`src/rtl/fetch_pc_unit_pkg.sv`:
```
// Shared fetch-stage definitions: FSM encoding, halt opcode, bubble word,
// reset PC default and the J-type target helper.
package fetch_pc_unit_pkg;

  typedef enum logic [1:0] {
    ST_RUN    = 2'd0,
    ST_HALTED = 2'd1,
    ST_STEP   = 2'd2
  } fetch_state_t;

  localparam logic [31:0] RESET_PC_DEF = 32'h0000_0000;
  localparam logic [5:0]  HALT_OP_DEF  = 6'b111111;
  localparam logic [31:0] NOP_WORD     = 32'h0000_0000;

  // J-type target: upper nibble of the J's own PC+4, 26-bit word index.
  function automatic logic [31:0] jump_target(input logic [31:0] pc_plus4,
                                              input logic [31:0] instr);
    return {pc_plus4[31:28], instr[25:0], 2'b00};
  endfunction

endpackage

```
`src/rtl/fetch_pc_unit_if_id_reg.sv`:
```
// IF/ID pipeline register. Priority: hold > flush (bubble) > load.
module if_id_reg
  import fetch_pc_unit_pkg::*;
(
  input  logic        clk,
  input  logic        reset,
  input  logic        i_load,
  input  logic        i_flush,
  input  logic        i_hold,
  input  logic [31:0] i_instr,
  input  logic [31:0] i_pc_plus4,
  output logic [31:0] o_instr,
  output logic [31:0] o_pc_plus4,
  output logic        o_valid
);

  logic [31:0] r_instr;
  logic [31:0] r_pc_plus4;
  logic        r_valid;

  // Register update: reset clears to a bubble, hold freezes, flush injects a bubble.
  always_ff @(posedge clk) begin
    if (reset) begin
      r_instr    <= NOP_WORD;
      r_pc_plus4 <= 32'h0;
      r_valid    <= 1'b0;
    end else if (i_hold) begin
      r_instr    <= r_instr;
      r_pc_plus4 <= r_pc_plus4;
      r_valid    <= r_valid;
    end else if (i_flush) begin
      r_instr    <= NOP_WORD;
      r_pc_plus4 <= 32'h0;
      r_valid    <= 1'b0;
    end else if (i_load) begin
      r_instr    <= i_instr;
      r_pc_plus4 <= i_pc_plus4;
      r_valid    <= 1'b1;
    end
  end

  assign o_instr    = r_instr;
  assign o_pc_plus4 = r_pc_plus4;
  assign o_valid    = r_valid;

endmodule

```
`src/rtl/fetch_pc_unit.sv`:
```
// Fetch stage: PC register, RUN/HALTED/STEP debug FSM, fetch counter,
// and the IF/ID register instance.
module fetch_pc_unit
  import fetch_pc_unit_pkg::*;
#(
  parameter logic [31:0] RESET_PC = fetch_pc_unit_pkg::RESET_PC_DEF,
  parameter logic [5:0]  HALT_OP  = fetch_pc_unit_pkg::HALT_OP_DEF
) (
  input  logic        clk,
  input  logic        reset,
  input  logic        stall,
  input  logic        jump_sel,
  input  logic        branch_taken,
  input  logic [31:0] branch_target,
  input  logic [31:0] instr_in,
  input  logic        resume,
  input  logic        step,
  output logic [31:0] pc_out,
  output logic [31:0] if_id_instr,
  output logic [31:0] if_id_pc_plus4,
  output logic        if_id_valid,
  output logic        halted,
  output logic [31:0] fetch_count
);

  fetch_state_t r_state;
  fetch_state_t w_state_next;
  logic [31:0]  r_pc;
  logic [31:0]  w_pc_next;
  logic [31:0]  w_pc_plus4;
  logic [31:0]  r_fetch_count;
  logic         w_cnt_inc;
  logic         w_load;
  logic         w_flush;
  logic         w_hold;
  logic         w_is_halt;

  assign w_pc_plus4 = r_pc + 32'd4;
  assign w_is_halt  = (instr_in[31:26] == HALT_OP);

  // Next-state / next-PC / IF/ID control. RUN and STEP share the fetch rules.
  // Any cycle that ends in HALTED keeps pc_out on the word it just latched
  // (HALT word or the single stepped word), so resume/step advance from there.
  always_comb begin
    w_state_next = r_state;
    w_pc_next    = r_pc;
    w_hold       = 1'b0;
    w_flush      = 1'b0;
    w_load       = 1'b0;
    w_cnt_inc    = 1'b0;
    case (r_state)
      ST_HALTED: begin
        w_flush = 1'b1;
        if (resume) begin
          w_pc_next    = w_pc_plus4;
          w_state_next = ST_RUN;
        end else if (step) begin
          w_pc_next    = w_pc_plus4;
          w_state_next = ST_STEP;
        end
      end
      ST_RUN, ST_STEP: begin
        if (stall) begin
          w_hold = 1'b1;
        end else if (branch_taken) begin
          w_pc_next = branch_target;
          w_flush   = 1'b1;
        end else if (jump_sel) begin
          w_pc_next = jump_target(if_id_pc_plus4, if_id_instr);
          w_flush   = 1'b1;
        end else begin
          w_load    = 1'b1;
          w_cnt_inc = 1'b1;
          if (w_is_halt || (r_state == ST_STEP)) begin
            w_state_next = ST_HALTED;
          end else begin
            w_pc_next = w_pc_plus4;
          end
        end
      end
      default: begin
        w_state_next = ST_RUN;
        w_flush      = 1'b1;
      end
    endcase
  end

  // State, PC and fetch counter registers; reset overrides every input.
  always_ff @(posedge clk) begin
    if (reset) begin
      r_state       <= ST_RUN;
      r_pc          <= RESET_PC;
      r_fetch_count <= 32'h0;
    end else begin
      r_state <= w_state_next;
      r_pc    <= w_pc_next;
      if (w_cnt_inc) r_fetch_count <= r_fetch_count + 32'd1;
    end
  end

  if_id_reg u_if_id (
    .clk        (clk),
    .reset      (reset),
    .i_load     (w_load),
    .i_flush    (w_flush),
    .i_hold     (w_hold),
    .i_instr    (instr_in),
    .i_pc_plus4 (w_pc_plus4),
    .o_instr    (if_id_instr),
    .o_pc_plus4 (if_id_pc_plus4),
    .o_valid    (if_id_valid)
  );

  assign pc_out      = r_pc;
  assign halted      = (r_state == ST_HALTED);
  assign fetch_count = r_fetch_count;

endmodule

```
`config.mk`:
```
export PLATFORM = asap7
export DESIGN_NAME = fetch_pc_unit
export DESIGN_NICKNAME = d
export VERILOG_FILES = /design/src/rtl/fetch_pc_unit_pkg.sv /design/src/rtl/fetch_pc_unit_if_id_reg.sv /design/src/rtl/fetch_pc_unit.sv
export SDC_FILE = /design/constraint.sdc
export NUM_CORES = 1
export LEC_CHECK = 0
export BUFFER_PORTS_ARGS = -buffer_cell BUFx2_ASAP7_75t_R
export CAP_MARGIN = 20
export CORE_ASPECT_RATIO = 0.6
export CORE_UTILIZATION = 50
export CORNER = TC
export CTS_BUF_LIST = BUFx2_ASAP7_75t_R BUFx4_ASAP7_75t_R BUFx8_ASAP7_75t_R
export DETAILED_ROUTE_END_ITERATION = 8
export PLACE_DENSITY = 0.77
export REMOVE_ABC_BUFFERS = 1
export SYNTH_ARGS = -nofsm -noshare
export SYNTH_HDL_FRONTEND = slang
export SYNTH_SLANG_ARGS = --single-unit
```
`constraint.sdc`:
```
# times in ps, capacitances in fF
create_clock -name clk -period 330 [get_ports clk]
set_clock_uncertainty 5 [all_clocks]
set_input_delay 66 -clock clk [delete_from_list [all_inputs] [get_ports clk]]
set_output_delay 66 -clock clk [all_outputs]
set_load 1 [all_outputs]
```
==> results.json, run 1 <==
{
  "cts_root_buf": "BUFx4",
  "cts_hold_buf": 0,
  "async_reset_ff_share_pct": 0,
  "fin_area_sq_um": 124,
  "placed_cell_area_sq_um": 120,
  "critPathTopFamily": "simple AND/OR/NAND/NOR gates",
  "syn_to_final_growth_pct": 22.9,
  "htree_levels": 4,
  "start_util_pct": 51.1,
  "clock_latency_ps": 79,
  "cpPeakStageDelay_ps": 74,
  "setup_viol": 0,
  "rows": 40,
  "totalWireLength_microns": 2680,
  "clock.fmax_ghz": 3.11,
  "die_area_sq_um": 265,
  "grt_overflow": 0,
  "start_kind": "flop",
  "finalHoldViolCount": 0,
  "ys_seq_elements": 131,
  "worstPathMaxFanout": 9,
  "cts_tree": "built",
  "vias_per_cell": 7.77,
  "syn_area_per_cell_sq_um": 0.125,
  "hp-class": "primary input to flop",
  "netlist_area_sq_um": 101,
  "vdd_drop_max_mv": 3.06,
  "io_buffers": 200,
  "tightest_slew_ps": 123,
  "synth_ff_type": "DFFHQNx1",
  "critPathCaptureType": "flop",
  "clk_pin_slew_ps": 17,
  "clock-sinks": 131,
  "p_leak_uw": 0.120,
  "routabilityCongestion": 0.585,
  "dp_hpwl_microns": 2000,
  "die_h_microns": 13.0,
  "ios": 201,
  "place_inst": 1092,
  "yosysSeqAreaShare_pct": 37.8,
  "required_ps": 398,
  "power_density_nw_per_um2": 8470,
  "fin_util_pct": 62.8,
  "cts_setup_buffers": 0,
  "status": "complete, no violations",
  "grt_pass1_vias": 7624,
  "period_share_pct": 97.4,
  "yosysUniqueCellTypes": 34,
  "layout-drive-gt1-share_pct": 44.5,
  "nets": 1102,
  "path_buf_inv": 0,
  "post_layout_nonfiller_instances": 1124,
  "worstPathArrival_ps": 389,
  "cts_resized": 1,
  "num_vias": 8736,
  "synth_cells": 806,
  "drc_errors": 0,
  "cpMostUsedCell": "OR5x1",
  "clockBufferDepth": 2,
  "max-slew-margin-rel_pct": 61.7,
  "dr.first_iter.drc_count": 306,
  "dr.pass1.iters": 4,
  "final_cell_mix": "201 x BUFx2, 137 x INVx1, 130 x DFFHQNx1",
  "slew_viol_final": 0,
  "finalCriticalPeriod_ps": 322,
  "cts_buffers": 17,
  "insertedDiodeCount": 0,
  "layout_commonest_cell": "BUFx2",
  "worstPathCellList": "OR5x1 > OR5x2 > OR5x1 > AND3x1 > OR4x1",
  "critPathKind": "flop to flop",
  "post_drt_wl_per_cell_microns": 2.38,
  "cap_violations": 0,
  "grt_pass1_wl_microns": 4030,
  "die_w_microns": 20.4,
  "track_usage_pct": 12.2,
  "ant_nets": 0,
  "core_area_sq_um": 198,
  "rsz0062_at_grt": "false",
  "slowest_stage": "OR5x2",
  "yosysWarnings": 1,
  "grt_start_max_net_pins": 40
}
stage by stage:
stage	setup TNS (ps)	hold WS [ps]	worst slack [ps]	total power [uW]
after floorplan	-18976	54.2	-213	591
after global placement	0	59.0	3.71	653
after detailed placement	0	58.7	0.890	654
after CTS	0	12.1	7.66	1050
after global routing	0	10.6	0.681	1080
final	0	12.9	8.49	1050
power breakdown:
group / internal (uW) / switching [uW]
clock: 217 / 196
sequential: 486 / 7.80
combinational: 70.4 / 74.4
total: 774 / 278
cell families after synthesis:
logic type	synth area share, %
AND/OR/NAND/NOR	24.0
buffers and inverters	10.3
AO/OA/AOI/OAI	24.2
flip-flops	37.8
XOR/XNOR	3.65
cells in the mapped netlist (all sizes together), types with 14 or more instances:
cell	n	area (sq um)
OR3	47	4.11
OAI21	14	1.63
OR2	14	1.22
AO32	58	6.77
DFFHQN	131	38.2
OA21	14	1.43
BUF	59	4.42
OA211	21	2.45
AND2	80	7.00
NOR2	14	1.22
AND3	32	2.80
OR4	23	2.35
INV	138	6.04
XNOR2	22	3.53
AO21	20	1.75
NAND2	28	2.45
tightest hold or removal path: stages:
cell and delay, ps:
BUFx2 15, AOI221x1 13, AOI221x1 14
path summary, 6_finish.rpt:
path | from | end | slack, ps | depth (start not counted)
setup / recovery | pc_out[6] | pc_out[31] | 8 | 5
hold / removal | branch_target[28] | pc_out[28] | 13 | 3
setup reg to reg | pc_out[6] | pc_out[31] | 8 | 5
hold reg to reg | u_if_id.o_pc_plus4[17] | u_if_id.o_pc_plus4[17] | 59 | 2
layout make-up:
class	instances	area, sq um
Fill cell	1027	73.5
Multi-Input combinational cell	478	52.5
Sequential cell	131	38.2
Timing Repair Buffer	265	20.7
Inverter	138	6.05
Clock buffer	21	3.50
Tap cell	80	2.33
Clock inverter	11	0.948
layer usage:
metal / GRT usage [%] / routed length, microns / up-vias / part of all wire [%]
M7: 0 / 0 / - / 0
M2: 31.5 / 1100 / 4584 / 41
M1: - / - / 3272 / -
M6: 0 / 3 / 0 / 0.11
M4: 6.10 / 442 / 111 / 17
M3: 20.1 / 1060 / 767 / 40
M5: 2.62 / 72 / 2 / 2.7
registers in the layout (all words and copies together) (netlist names):
register            cells
r_state                 2
u_if_id.o_instr        32
fetch_count            32
u_if_id.o_valid         1
u_if_id.o_pc_plus4     32
pc_out                 32
Power figures use the tool's default switching activity.
==> run 2, diff against run 1 <==
Settings changed: REMOVE_ABC_BUFFERS 1 to default.
==> results.json, run 2 (synthesized netlist as in run 1, its figures left out) <==
{
  "grt_pass1_wl_microns": 4040,
  "wl_m2_microns": 1050,
  "power_density_nw_per_um2": 8390,
  "place_ws_ps": 12.0,
  "r2r-end": "pc_out[26]",
  "clock.fmax_ghz": 3.12,
  "rows": 40,
  "cts_hold_buf": 0,
  "dr.pass1.iters": 5,
  "grt_overflow": 0,
  "r2r_cells": 7,
  "worstPathMaxFanout": 12,
  "track_usage_pct": 12.2,
  "start_kind": "flop",
  "cts_resized": 0,
  "totalWireLength_microns": 2710,
  "dp_hpwl_microns": 2080,
  "finalCriticalPeriod_ps": 321,
  "critPathCaptureType": "flop",
  "dr_wl_m4_microns": 499,
  "post_layout_nonfiller_instances": 1122,
  "min_from": "resume",
  "routabilityCongestion": 0.607,
  "grt_start_max_net_pins": 40,
  "clk_pin_slew_ps": 17,
  "p_leak_uw": 0.119,
  "setup_viol": 0,
  "post_drt_wl_per_cell_microns": 2.41,
  "io_buffers": 200,
  "finalHoldViolCount": 0,
  "regArea_sq_um": 38.2,
  "wl_m3_microns": 1060,
  "worstPathArrival_ps": 376,
  "die_area_sq_um": 265,
  "vdd_drop_max_mv": 3.45,
  "cts_setup_buffers": 0,
  "slowest_stage": "DFFHQNx1",
  "drc_errors": 0,
  "status": "complete, no violations",
  "finalSetupTns_ps": 0,
  "critPathTopFamily": "simple AND/OR/NAND/NOR gates",
  "cts_buffers": 17,
  "nets": 1100,
  "critPathKind": "flop to flop",
  "rsz0062_at_grt": "false",
  "nFillCells": 1060,
  "fin_area_sq_um": 124,
  "placed_cell_area_sq_um": 120,
  "worstPathCellList": "OR5x1 > BUFx3 > OR3x1 > BUFx3 > OA31x2 > OR3x1 > AOI221x1",
  "slew_viol_final": 0,
  "cts_root_buf": "BUFx4",
  "syn_to_final_growth_pct": 22.5,
  "insertedDiodeCount": 0,
  "final_cell_mix": "202 x BUFx2, 137 x INVx1, 131 x DFFHQNx1",
  "layout_commonest_cell": "BUFx2",
  "period_share_pct": 97.3,
  "clockBufferDepth": 2,
  "ios": 201,
  "cpPeakStageDelay_ps": 57,
  "dr.first_iter.drc_count": 292,
  "die_h_microns": 13.0,
  "place_inst": 1090,
  "clock_latency_ps": 80,
  "htree_levels": 4,
  "hold_end": "r_state[1]",
  "tightest_slew_ps": 112,
  "crit_start": "pc_out[4]",
  "cap_violations": 0,
  "max-slew-margin-rel_pct": 64.9,
  "ant_nets": 0,
  "reg2reg_from": "pc_out[4]",
  "path_buf_inv": 2,
  "num_vias": 8736,
  "grt_pass1_vias": 7697,
  "hp-class": "primary input to flop",
  "core_area_sq_um": 198,
  "r2r_setup_slack_ps": 9,
  "hold_depth": 3,
  "p_total_uw": 1040,
  "clock-sinks": 131,
  "multi_input_area_sq_um": 52.4,
  "die_w_microns": 20.4,
  "cts_tree": "built",
  "layout_setup_ws_ps": 9.06,
  "syn_nets": 877,
  "layout-drive-gt1-share_pct": 44.0,
  "start_util_pct": 51.1,
  "vias_per_cell": 7.79,
  "required_ps": 385
}
## run 2: worst max-delay path by stage
| stage | end | slack, ps | cells past startpoint |
|---|---|---|---|
| floorplan | pc_out[30] | 18 | 7 |
| CTS | pc_out[26] | 12 | 7 |
| global placement | u_if_id.o_pc_plus4[8] | 15 | 7 |
| global route | pc_out[13] | 1 | 6 |
| detailed placement | fetch_count[28] | 12 | 7 |
| finish | pc_out[26] | 9 | 7 |
## run 2: metal layers
metal | part of all wire, % | GRT usage [%] | up-vias
M7 | 0 | 0 | -
M4 | 18 | 7.23 | 129
M6 | 0 | 0 | 0
M3 | 39 | 19.7 | 855
M1 | - | - | 3268
M5 | 3.6 | 3.34 | 0
M2 | 39 | 30.5 | 4484
## run 2: worst min-delay path, cell delays in order
cell and delay (ps):
BUFx2 16, OR4x1 18, AOI21x1 9
## run 2: through the flow
step | hold WS (ps) | utilization, %
2_1_floorplan | 54.8 | -
3_3_place_gp | 57.6 | 60.5
3_5_place_dp | 57.7 | 60.5
4_1_cts | 10.6 | 62.6
5_1_grt | 9.03 | 62.6
6_report | 11.4 | 62.6
## run 2: power breakdown
group / switching, uW / internal [uW]
Clock: 198 / 201
Combinational: 74.4 / 70.6
Sequential: 7.61 / 486
## run 2: area by class of cell
type,instances,area share [%]
well taps,80,1.88
multi-input cells,478,42.3
clock buffers,20,2.60
flip-flops and latches,131,30.8
repair buffers,263,16.6
clock inverters,12,0.812
inverters,138,4.89
==> run 3, diff against run 2 <==
Settings changed: PLACE_DENSITY 0.77 to 0.79.
Clock period 330 ps to 274 ps, I/O delays scaled along.
==> results.json, run 3 (synthesized netlist as in run 1, its figures left out) <==
{
  "status": "complete, but fails checks",
  "violations": "negative setup slack",
  "insertedDiodeCount": 0,
  "rsz0062_at_grt": "true",
  "dr_wl_m4_microns": 629,
  "die_w_microns": 20.4,
  "layout_commonest_cell": "BUFx2",
  "reg2reg_from": "pc_out[4]",
  "start_kind": "flop",
  "core_area_sq_um": 198,
  "routabilityCongestion": 0.602,
  "p_leak_uw": 0.148,
  "finalHoldViolCount": 0,
  "nets": 1213,
  "max-slew-margin-rel_pct": 62.6,
  "min_from": "branch_target[28]",
  "r2r-end": "pc_out[28]",
  "cts_root_buf": "BUFx4",
  "syn_to_final_growth_pct": 36.2,
  "wl_m2_microns": 1130,
  "ios": 201,
  "worstPathMaxFanout": 5,
  "drc_errors": 0,
  "cts_tree": "built",
  "setup_viol": 64,
  "cap_violations": 0,
  "syn_nets": 877,
  "clockBufferDepth": 2,
  "power_density_nw_per_um2": 9360,
  "vias_per_cell": 7.70,
  "grt_overflow": 0,
  "dp_hpwl_microns": 2250,
  "rows": 40,
  "tightest_slew_ps": 120,
  "finalSetupTns_ps": -1117,
  "grt_pass1_vias": 8133,
  "dr.first_iter.drc_count": 302,
  "clock.fmax_ghz": 3.23,
  "post_drt_wl_per_cell_microns": 2.45,
  "required_ps": 329,
  "fin_util_pct": 69.6,
  "finalCriticalPeriod_ps": 310,
  "dr.pass1.iters": 4,
  "clk_pin_slew_ps": 16,
  "die_h_microns": 13.0,
  "worstPathArrival_ps": 365,
  "htree_levels": 4,
  "slew_viol_final": 0,
  "layout-drive-gt1-share_pct": 51.0,
  "grt_start_max_net_pins": 26,
  "cts_buffers": 17,
  "final_cell_mix": "201 x BUFx2, 132 x INVx1, 130 x DFFHQNx1",
  "wl_m3_microns": 1160,
  "start_util_pct": 51.1,
  "hp-class": "primary input to flop",
  "hold_depth": 3,
  "grt_pass1_wl_microns": 4350,
  "hold_end": "pc_out[28]",
  "critPathKind": "flop to flop",
  "track_usage_pct": 13.3,
  "num_vias": 9488,
  "totalWireLength_microns": 3020,
  "die_area_sq_um": 265,
  "critPathCaptureType": "flop",
  "r2r_setup_slack_ps": -36,
  "layout_setup_ws_ps": -35.8,
  "r2r_cells": 7,
  "vdd_drop_max_mv": 3.73,
  "period_share_pct": 113,
  "clock-sinks": 131,
  "ant_nets": 0,
  "clock_latency_ps": 79,
  "io_buffers": 200
}
run 3: how the worst max path moves through the flow:
| stage | start | to | slack, ps | depth (start not counted) |
|---|---|---|---|---|
| 5_1_grt | pc_out[4] | pc_out[28] | -41 | 7 |
| 3_5_place_dp | pc_out[6] | pc_out[31] | -33 | 6 |
| 3_3_place_gp | pc_out[6] | pc_out[31] | -31 | 6 |
| 4_1_cts | pc_out[2] | pc_out[28] | -31 | 7 |
| 6_report | pc_out[4] | pc_out[28] | -36 | 7 |
| 2_1_floorplan | pc_out[8] | pc_out[13] | -36 | 7 |
run 3: metrics by stage:
| step | power [uW] | setup slack, ps | hold WS, ps | std cells | area (sq um) |
|---|---|---|---|---|---|
| floorplan | 725 | -36.1 | 54.8 | 806 | 101 |
| global placement | 800 | -30.7 | 58.8 | 1157 | 126 |
| detailed placement | 801 | -33.5 | 58.7 | 1157 | 126 |
| CTS | 1280 | -31.3 | 0.615 | 1210 | 135 |
| global route | 1310 | -40.5 | 0.702 | 1233 | 138 |
| finish | 1290 | -35.8 | 3.41 | 1233 | 138 |
run 3: repair_timing:
action                                  4_1_cts  5_1_grt
hold endpoints to repair                      0        1
pin swaps                                    40       40
gates cloned                                  2        4
endpoints found under the setup margin       99      115
gates resized for setup                      41       35
setup buffers                                22       20
hold buffers                                  0        1
run 3: critical path, stage by stage, from the launching register on:
cell and delay, ps:
DFFHQNx1 54, OR5x1 57, BUFx6f 23, OR3x1 38
BUFx6f 24, OR3x1 39, AO221x1 35, AOI221x1 15
run 3: power by group:
group          switching, uW  internal (uW)
sequential              8.56            586
combinational            100            106
clock                    225            263
total                    334            955
run 3: routing by layer:
metal / global-route usage (%) / part of all wire [%] / vias to the layer above
M1: - / - / 3490
M2: 33.7 / 37 / 4871
M3: 20.9 / 39 / 998
M4: 8.04 / 21 / 129
M5: 3.45 / 3.0 / 0
M6: 0 / 0 / 0
M7: 0 / 0 / -
run 3: final cells by class:
cell class / instances / area (sq um)
clock buffer: 21 / 3.60
clock inverter: 9 / 0.671
fill: 932 / 60.0
inverter: 138 / 6.18
multi-input combinational: 478 / 53.5
sequential: 131 / 38.2
tap: 80 / 2.33
timing repair buffer: 376 / 33.2
